### src/rtl/stream_demux_pkg.sv
// Shared types and constants for the stream demultiplexer.
// Latency: n/a (declarations only).
// Backpressure: n/a.
package stream_demux_pkg;

    localparam int DROP_CNT_W = 16;
    localparam int LANE_IDX_W = 4;

    typedef logic [LANE_IDX_W-1:0] lane_idx_t;

    function automatic logic [DROP_CNT_W-1:0] sat_inc(input logic [DROP_CNT_W-1:0] v);
        return (&v) ? v : v + 1'b1;
    endfunction

endpackage

### src/rtl/demux_lane.sv
// One-entry output register for a single demux lane, zero-gated when empty.
// Latency: a word loaded at edge N is presented after edge N.
// Backpressure: holds its word until popped; load together with pop replaces it.
module demux_lane #(
    parameter int WIDTH = 8
) (
    input  logic             clk,
    input  logic             rst_n,
    input  logic             load,
    input  logic             pop,
    input  logic [WIDTH-1:0] d,
    output logic [WIDTH-1:0] q,
    output logic             valid
);

    logic [WIDTH-1:0] data_q;
    logic             vld_q;

    always_ff @(posedge clk or negedge rst_n) begin
        if (!rst_n) begin
            data_q <= '0;
            vld_q  <= 1'b0;
        end else begin
            if (load) begin
                data_q <= d;
            end
            vld_q <= load | (vld_q & ~pop);
        end
    end

    assign q     = vld_q ? data_q : '0;
    assign valid = vld_q;

endmodule

### src/rtl/stream_demux.sv
// Registered 1-to-NOUT stream demux with unicast, broadcast and out-of-range drop.
// Latency: one cycle from accept to out_valid on the target lane(s).
// Backpressure: in_ready follows the target lane (all lanes for broadcast); drops never stall.
module stream_demux
    import stream_demux_pkg::*;
#(
    parameter int WIDTH = 8,
    parameter int NOUT  = 4,
    parameter int SELW  = $clog2(NOUT)
) (
    input  logic                  clk,
    input  logic                  rst_n,
    input  logic [WIDTH-1:0]      in_data,
    input  logic [SELW-1:0]       in_sel,
    input  logic                  in_bcast,
    input  logic                  in_valid,
    output logic                  in_ready,
    output logic [NOUT*WIDTH-1:0] out_data,
    output logic [NOUT-1:0]       out_valid,
    input  logic [NOUT-1:0]       out_ready,
    output logic [15:0]           drop_cnt
);

    lane_idx_t             sel_idx;
    logic [NOUT-1:0]       sel_hit;
    logic [NOUT-1:0]       free;
    logic [NOUT-1:0]       load;
    logic [NOUT-1:0]       pop;
    logic                  sel_ok;
    logic                  accept;
    logic                  drop;
    logic [DROP_CNT_W-1:0] drop_cnt_q;

    assign sel_idx = lane_idx_t'(in_sel);

    // An out-of-range select matches no lane, which is what flags it for dropping.
    always_comb begin
        sel_hit = '0;
        for (int k = 0; k < NOUT; k++) begin
            sel_hit[k] = (sel_idx == lane_idx_t'(k));
        end
    end

    assign sel_ok   = |sel_hit;
    assign free     = ~out_valid | out_ready;
    assign in_ready = in_bcast ? (&free) : (sel_ok ? |(sel_hit & free) : 1'b1);
    assign accept   = in_valid & in_ready;
    assign load     = accept ? (in_bcast ? {NOUT{1'b1}} : sel_hit) : '0;
    assign pop      = out_valid & out_ready;
    assign drop     = accept & ~in_bcast & ~sel_ok;

    for (genvar k = 0; k < NOUT; k++) begin : g_lane
        demux_lane #(
            .WIDTH(WIDTH)
        ) u_lane (
            .clk  (clk),
            .rst_n(rst_n),
            .load (load[k]),
            .pop  (pop[k]),
            .d    (in_data),
            .q    (out_data[k*WIDTH +: WIDTH]),
            .valid(out_valid[k])
        );
    end

    always_ff @(posedge clk or negedge rst_n) begin
        if (!rst_n) begin
            drop_cnt_q <= '0;
        end else if (drop) begin
            drop_cnt_q <= sat_inc(drop_cnt_q);
        end
    end

    assign drop_cnt = drop_cnt_q;

endmodule
### config.mk
export PLATFORM = ihp-sg13g2
export DESIGN_NAME = stream_demux
export DESIGN_NICKNAME = d
export VERILOG_FILES = /design/src/rtl/stream_demux_pkg.sv /design/src/rtl/demux_lane.sv /design/src/rtl/stream_demux.sv
export SDC_FILE = /design/constraint.sdc
export NUM_CORES = 1
export LEC_CHECK = 0
export BUFFER_PORTS_ARGS = -buffer_cell sg13g2_buf_2
export CAP_MARGIN = 20
export CORE_MARGIN = 20
export CORE_UTILIZATION = 48
export DETAILED_ROUTE_END_ITERATION = 10
export PLACE_DENSITY = 0.84
export SKIP_CTS_REPAIR_TIMING = 1
export SLEW_MARGIN = 0
export SYNTH_ARGS = -nofsm -noshare
export SYNTH_HDL_FRONTEND = slang
export SYNTH_HIERARCHICAL = 1
export SYNTH_SLANG_ARGS = --single-unit
### constraint.sdc
create_clock -name clk -period 1.7 [get_ports clk]
set_clock_uncertainty 0.1 [all_clocks]
set_input_delay 0.34 -clock clk [delete_from_list [all_inputs] [get_ports clk]]
set_output_delay 0.34 -clock clk [all_outputs]
set_load 0.02 [all_outputs]
==> results.json, run 1 <==
{
  "result_of_the_run": "complete, no violations",
  "place.detailed.hpwl_mm": 5.02,
  "cp.required_ns": 1.26,
  "antenna_found_initial": 0,
  "instances_no_fill": 231,
  "worst-r2r-setup-slack_ns": 0.39,
  "num_vias": 1225,
  "synth_area_um2": 3260,
  "p_sw_mw": 0.979,
  "final_net_count": 247,
  "avgRoutedWirePerCell_um": 27.1,
  "ioPinCount": 71,
  "hold_ws_ns": 0.218,
  "starting_density_of_the_core_pct": 50.0,
  "cts.htree.levels": 3,
  "grt_util_all_layers_pct": 5.83,
  "flow.area_growth_from_synthesis_pct": 17.3,
  "maxSlewHeadroom_pct": 91.1,
  "cp.arrival_ns": 0.96,
  "critical_path.slowest_cell": "sg13g2_nor4_1",
  "io_buffer_count": 54,
  "die_y_um": 122,
  "num_tap_cells": 0,
  "cp_num_buf_inv": 2,
  "syn_inst": 155,
  "intPower_mw": 2.55,
  "netSwitchingFraction_pct": 27.8,
  "gpl.final_weighted_congestion": 0.505,
  "cpLargestDelayFamily": "simple AND/OR/NAND/NOR gates",
  "remaining_drc_errors": 0,
  "min_path_type": "register to register",
  "grt_start_max_net_pins": 9,
  "setup.worst_path.start_class": "input port",
  "largest_fanout_on_the_critical_path": 4,
  "max_cap_violations": 0,
  "holdCritStartpoint": "g_lane[2].u_lane/data_q[6]",
  "first_iter_violations": 56,
  "core_area_um2": 6520,
  "netlist-cell-type-count": 19,
  "worst_path_most_repeated_cell": "sg13g2_buf_2",
  "slowest_delay_ns": 0.18,
  "synth-seq-area-share_pct": 54.2,
  "route.antenna.remaining_nets": 0,
  "timing.critical_path.cells": "buf_2 -> or2_2 -> and2_1 -> nor2_1 -> nor4_1 -> buf_2",
  "worst_skew_pair_later_pin_latency_ns": 0.22,
  "min_delay_worst_endpoint": "g_lane[2].u_lane/data_q[6]",
  "clk_pin_slew_ns": 0.04,
  "cts-buffers-inserted": 9,
  "final_layout_size_suffix_gt1_share_pct": 30.7,
  "achievable-frequency_mhz": 714,
  "grt_pass1_vias": 1326,
  "powerDensity_nw_per_um2": 923,
  "filler_cell_count": 355,
  "synth_area_per_cell_um2": 21.0,
  "worstMarginPinSlew_ns": 0.222,
  "timing_max_transition_violations_final": 0,
  "cts.sinks": 36,
  "worst_r2r_startpoint": "g_lane[2].u_lane/valid",
  "grt_pass1_wl_mm": 9.13,
  "worst_r2r_endpoint": "g_lane[0].u_lane/data_q[2]",
  "worstHoldPathCells": 1,
  "row_count": 21,
  "report.final.setup_viol": 0,
  "seq_power_share_pct": 53.2,
  "timing.final.hold_violations": 0,
  "routed_wl_mm": 6.26,
  "power.share.clock_pct": 11.4,
  "cts_tree": "built",
  "r2r_cells": 6,
  "ctsLongestPathBuffers": 2,
  "share_comb_of_total_power_pct": 35.4,
  "final.min_clock_period_ns": 1.40,
  "aggregate_negative_setup_slack_ns": 0,
  "place.detailed.instances": 218,
  "worst_setup_ep_type": "primary output",
  "dieWidth_um": 122,
  "leakage_nw": 190,
  "route.detailed.vias_per_inst": 5.30,
  "sequential_cell_area_um2": 1760,
  "ys.warnings.count": 7,
  "cts_root_buf": "sg13g2_buf_4",
  "multiInputGateArea_um2": 1150,
  "power.ir.vdd_worst_v": 0.00600,
  "grt_remaining_overflow": 0,
  "antenna-diode-count": 0,
  "critPathKind": "input port to primary output",
  "rsz_0062_raised_after_global_routing": "false",
  "fin_crit_sh_pct": 82.4,
  "floorplan.die_area_um2": 15000,
  "fanout_violations": 0,
  "drtPass1Iterations": 4,
  "yosys_register_bits": 36
}
-- worst max-delay path by stage --
stage                            from                    endpoint  slack, ns  depth (start not counted)
2_1_floorplan               in_sel[0]  g_lane[1].u_lane/data_q[6]       0.34                          6
3_3_place_gp                 in_bcast  g_lane[3].u_lane/data_q[7]       0.16                          7
3_5_place_dp                 in_bcast  g_lane[0].u_lane/data_q[4]       0.13                          7
6_report                    in_sel[0]                    in_ready       0.30                          6
4_1_cts                     in_sel[0]                    in_ready       0.31                          6
5_1_grt        g_lane[2].u_lane/valid  g_lane[0].u_lane/data_q[5]       0.25                          6
-- registers in the layout (all words and copies together) (netlist names) --
name	flops
g_lane.u_lane/valid	4
g_lane.u_lane/data_q	32
-- cells by family after synthesis --
family | Yosys count | synth area share, %
AND/OR/NAND/NOR | 50 | 14.0
flip-flops | 36 | 54.2
multiplexers | 32 | 17.8
buffers and inverters | 26 | 10.3
AO/OA/AOI/OAI | 10 | 3.45
other | 1 | 0.223
-- power by group through the flow --
stage	combinational, mW	sequential (mW)	clock, mW
floorplan	0.835	1.89	0
global placement	1.24	1.89	0
detailed placement	1.26	1.90	0
CTS	1.27	1.89	0.406
global route	1.34	1.92	0.436
finish	1.25	1.88	0.401
-- through the flow --
stage	utilization, %	total power, mW	setup slack, ns	instance area, µm²
6_report	58.6	3.53	0.300	3820
5_1_grt	58.6	3.70	0.251	3820
4_1_cts	58.6	3.56	0.309	3820
3_5_place_dp	56.3	3.15	0.126	3670
3_3_place_gp	56.3	3.13	0.164	3670
2_1_floorplan	-	2.73	0.340	3370
-- synth_stat cells --
cell	n	share of area [%]
sg13g2_inv_1	5	0.84
sg13g2_buf_1	16	3.6
sg13g2_or4_1	1	0.45
sg13g2_nor3_1	1	0.28
sg13g2_and2_1	37	10
sg13g2_a21o_1	4	1.6
sg13g2_inv_4	1	0.33
sg13g2_dfrbpq_1	36	54
sg13g2_a21oi_1	4	1.1
sg13g2_nor2_1	3	0.67
sg13g2_buf_16	4	5.6
sg13g2_tielo	1	0.22
sg13g2_mux2_1	32	18
sg13g2_a21oi_2	1	0.45
sg13g2_nand2b_1	5	1.4
sg13g2_nor2b_1	1	0.28
sg13g2_a22oi_1	1	0.33
sg13g2_or2_2	1	0.33
sg13g2_nor4_1	1	0.33
-- cell type report --
type / instances / share of cell area, %
Sequential cell: 36 / 46.2
Multi-Input combinational cell: 92 / 30.1
Timing Repair Buffer: 68 / 15.7
Clock buffer: 9 / 3.42
Tie cell: 16 / 3.04
Inverter: 6 / 0.997
Clock inverter: 4 / 0.570
-- placed cells by master (no fill, tap or decap) --
master           count
sg13g2_a21o_1        4
sg13g2_a21oi_1       4
sg13g2_a21oi_2       1
sg13g2_a22oi_1       1
sg13g2_and2_1       37
sg13g2_buf_1         9
sg13g2_buf_2        59
sg13g2_buf_4         9
sg13g2_dfrbpq_1     36
sg13g2_inv_1         9
sg13g2_inv_4         1
sg13g2_mux2_1       32
sg13g2_nand2b_1      5
sg13g2_nor2_1        3
sg13g2_nor2b_1       1
sg13g2_nor3_1        1
sg13g2_nor4_1        1
sg13g2_or2_2         1
sg13g2_or4_1         1
sg13g2_tielo        16
-- layer usage --
| metal | wire, µm | vias to the layer above | track usage (%) |
|---|---|---|---|
| Metal5 | 0 | - | 0 |
| Metal4 | 85 | 0 | 0 |
| Metal3 | 2820 | 12 | 8.90 |
| Metal2 | 3350 | 556 | 15.2 |
| Metal1 | - | 657 | - |
Power figures use the tool's default switching activity.
==> run 2: changes to the inputs <==
Settings changed: CORE_UTILIZATION 48 to 44, PLACE_DENSITY 0.84 to 0.81.
Clock period 1.7 ns to 1.26 ns, I/O delays scaled along.
==> results.json, run 2 (synthesis results as in run 1) <==
{
  "result_of_the_run": "complete, no violations",
  "layout.cells.most_common_list": "63 x sg13g2_buf_2, 37 x sg13g2_and2_1, 35 x sg13g2_dfrbpq_1, 32 x sg13g2_mux2_1, 17 x sg13g2_buf_1",
  "core_area_um2": 7110,
  "worst_setup_ep_type": "primary output",
  "setup.worst_path.start_class": "input port",
  "cts.htree.levels": 3,
  "cp.required_ns": 0.91,
  "routed_wl_mm": 6.83,
  "antenna_found_initial": 0,
  "cts_root_buf": "sg13g2_buf_4",
  "route.antenna.remaining_nets": 0,
  "grt_pass1_vias": 1427,
  "filler_cell_count": 376,
  "ctsLongestPathBuffers": 2,
  "io_buffer_count": 54,
  "row_count": 22,
  "remaining_drc_errors": 0,
  "worst_r2r_startpoint": "g_lane[2].u_lane/valid",
  "min_path_type": "input port to asynchronous set/reset pin",
  "powerDensity_nw_per_um2": 1220,
  "clk_pin_slew_ns": 0.04,
  "post-layout-total-power_mw": 4.94,
  "critPathKind": "input port to primary output",
  "report.final.setup_viol": 0,
  "fanout_violations": 0,
  "first_iter_violations": 28,
  "largest_reg_flops": 32,
  "grt_remaining_overflow": 0,
  "cp.arrival_ns": 0.85,
  "ioPinCount": 71,
  "timing.final.hold_violations": 0,
  "grt_start_max_net_pins": 9,
  "hold_ws_ns": 0.143,
  "worst-r2r-setup-slack_ns": 0.06,
  "dieWidth_um": 126,
  "final.min_clock_period_ns": 1.21,
  "power.ir.vdd_worst_v": 0.00692,
  "antenna-diode-count": 0,
  "gpl.final_weighted_congestion": 0.517,
  "grt_pass1_wl_mm": 10.3,
  "worst_skew_pair_later_pin_latency_ns": 0.22,
  "final_net_count": 266,
  "worst_r2r_endpoint": "g_lane[1].u_lane/data_q[3]",
  "maxSlewHeadroom_pct": 90.8,
  "floorplan.die_area_um2": 15900,
  "rsz_0062_raised_after_global_routing": "true",
  "largest_fanout_on_the_critical_path": 4,
  "num_tap_cells": 0,
  "die_y_um": 126,
  "max_cap_violations": 0,
  "avgRoutedWirePerCell_um": 27.3,
  "starting_density_of_the_core_pct": 45.8,
  "cts.sinks": 36,
  "fin_crit_sh_pct": 95.7,
  "mostFrequentLayoutCell": "sg13g2_buf_2",
  "worstMarginPinSlew_ns": 0.231,
  "leakage_nw": 221,
  "grt_util_all_layers_pct": 6.13,
  "placed_area_um2": 3820,
  "final_layout_size_suffix_gt1_share_pct": 34.4,
  "post-route-cell-area_um2": 4050,
  "num_vias": 1290,
  "max_flop_register": "g_lane.u_lane/data_q",
  "drtPass1Iterations": 4,
  "cts_tree": "built",
  "flow.area_growth_from_synthesis_pct": 24.3,
  "r2r_cells": 6,
  "cts-buffers-inserted": 9,
  "route.detailed.vias_per_inst": 5.16,
  "achievable-frequency_mhz": 829,
  "place.detailed.hpwl_mm": 5.49,
  "timing_max_transition_violations_final": 0
}
run 2: changes by cell type in the layout (fill, tap and decap cells not counted):
| cell | previous run | this run |
|---|---|---|
| sg13g2_a21oi_1 | 4 | 2 |
| sg13g2_buf_4 | 9 | 15 |
| sg13g2_buf_1 | 9 | 17 |
| sg13g2_nor4_2 | 0 | 1 |
| sg13g2_a21oi_2 | 1 | 3 |
| sg13g2_dfrbpq_2 | 0 | 1 |
| sg13g2_buf_2 | 59 | 63 |
| sg13g2_nor4_1 | 1 | 0 |
| sg13g2_buf_8 | 0 | 1 |
| sg13g2_dfrbpq_1 | 36 | 35 |
run 2: where the power goes:
part           internal, mW  total [mW]  switching (mW)
registers              2.32        2.51           0.189
logic                 0.972        1.90           0.929
clock network         0.271       0.526           0.255
run 2: worst max-delay path by stage:
stage               slack [ns]                         end  cells after the start              startpoint
finish                    0.05                    in_ready                      6               in_sel[1]
global route             -0.01                    in_ready                      7               in_sel[0]
CTS                       -0.1                out_data[23]                      4  g_lane[2].u_lane/valid
detailed placement       -0.16  g_lane[2].u_lane/data_q[5]                      7                in_bcast
global placement         -0.12  g_lane[2].u_lane/data_q[5]                      7               in_sel[1]
floorplan                -0.01  g_lane[1].u_lane/data_q[6]                      6               in_sel[0]
run 2: layout make-up:
type	count	area (µm²)	area share (%)
Clock buffer	9	131	3.23
Clock inverter	4	21.8	0.538
Inverter	6	38.1	0.941
Multi-Input combinational cell	92	1170	28.9
Sequential cell	36	1770	43.6
Tie cell	16	116	2.87
Timing Repair Buffer	87	806	19.9
run 2: through the flow:
| stage | TNS, ns | cells | setup slack, ns | util [%] |
|---|---|---|---|---|
| CTS | -1.17 | 250 | -0.0970 | 55.9 |
| global route | -0.0145 | 250 | -0.0145 | 57.0 |
| global placement | -2.68 | 237 | -0.117 | 53.8 |
| floorplan | -0.184 | 170 | -0.0115 | - |
| detailed placement | -4.05 | 237 | -0.159 | 53.8 |
| finish | 0 | 250 | 0.0539 | 57.0 |
run 2: routing by layer:
layer | GRT usage, % | up-vias | wire length [µm] | part of all wire (%)
Metal1 | - | 696 | - | -
Metal2 | 16.0 | 585 | 3850 | 56
Metal3 | 9.40 | 9 | 2900 | 42
Metal4 | 0 | 0 | 77 | 1.1
Metal5 | 0 | - | 0 | 0
run 2: worst max-delay path: stages:
cell             delay (ns)
sg13g2_buf_2           0.07
sg13g2_nand2b_1        0.09
sg13g2_a21oi_1         0.08
sg13g2_buf_1           0.09
sg13g2_nor4_2          0.14
sg13g2_buf_2           0.13
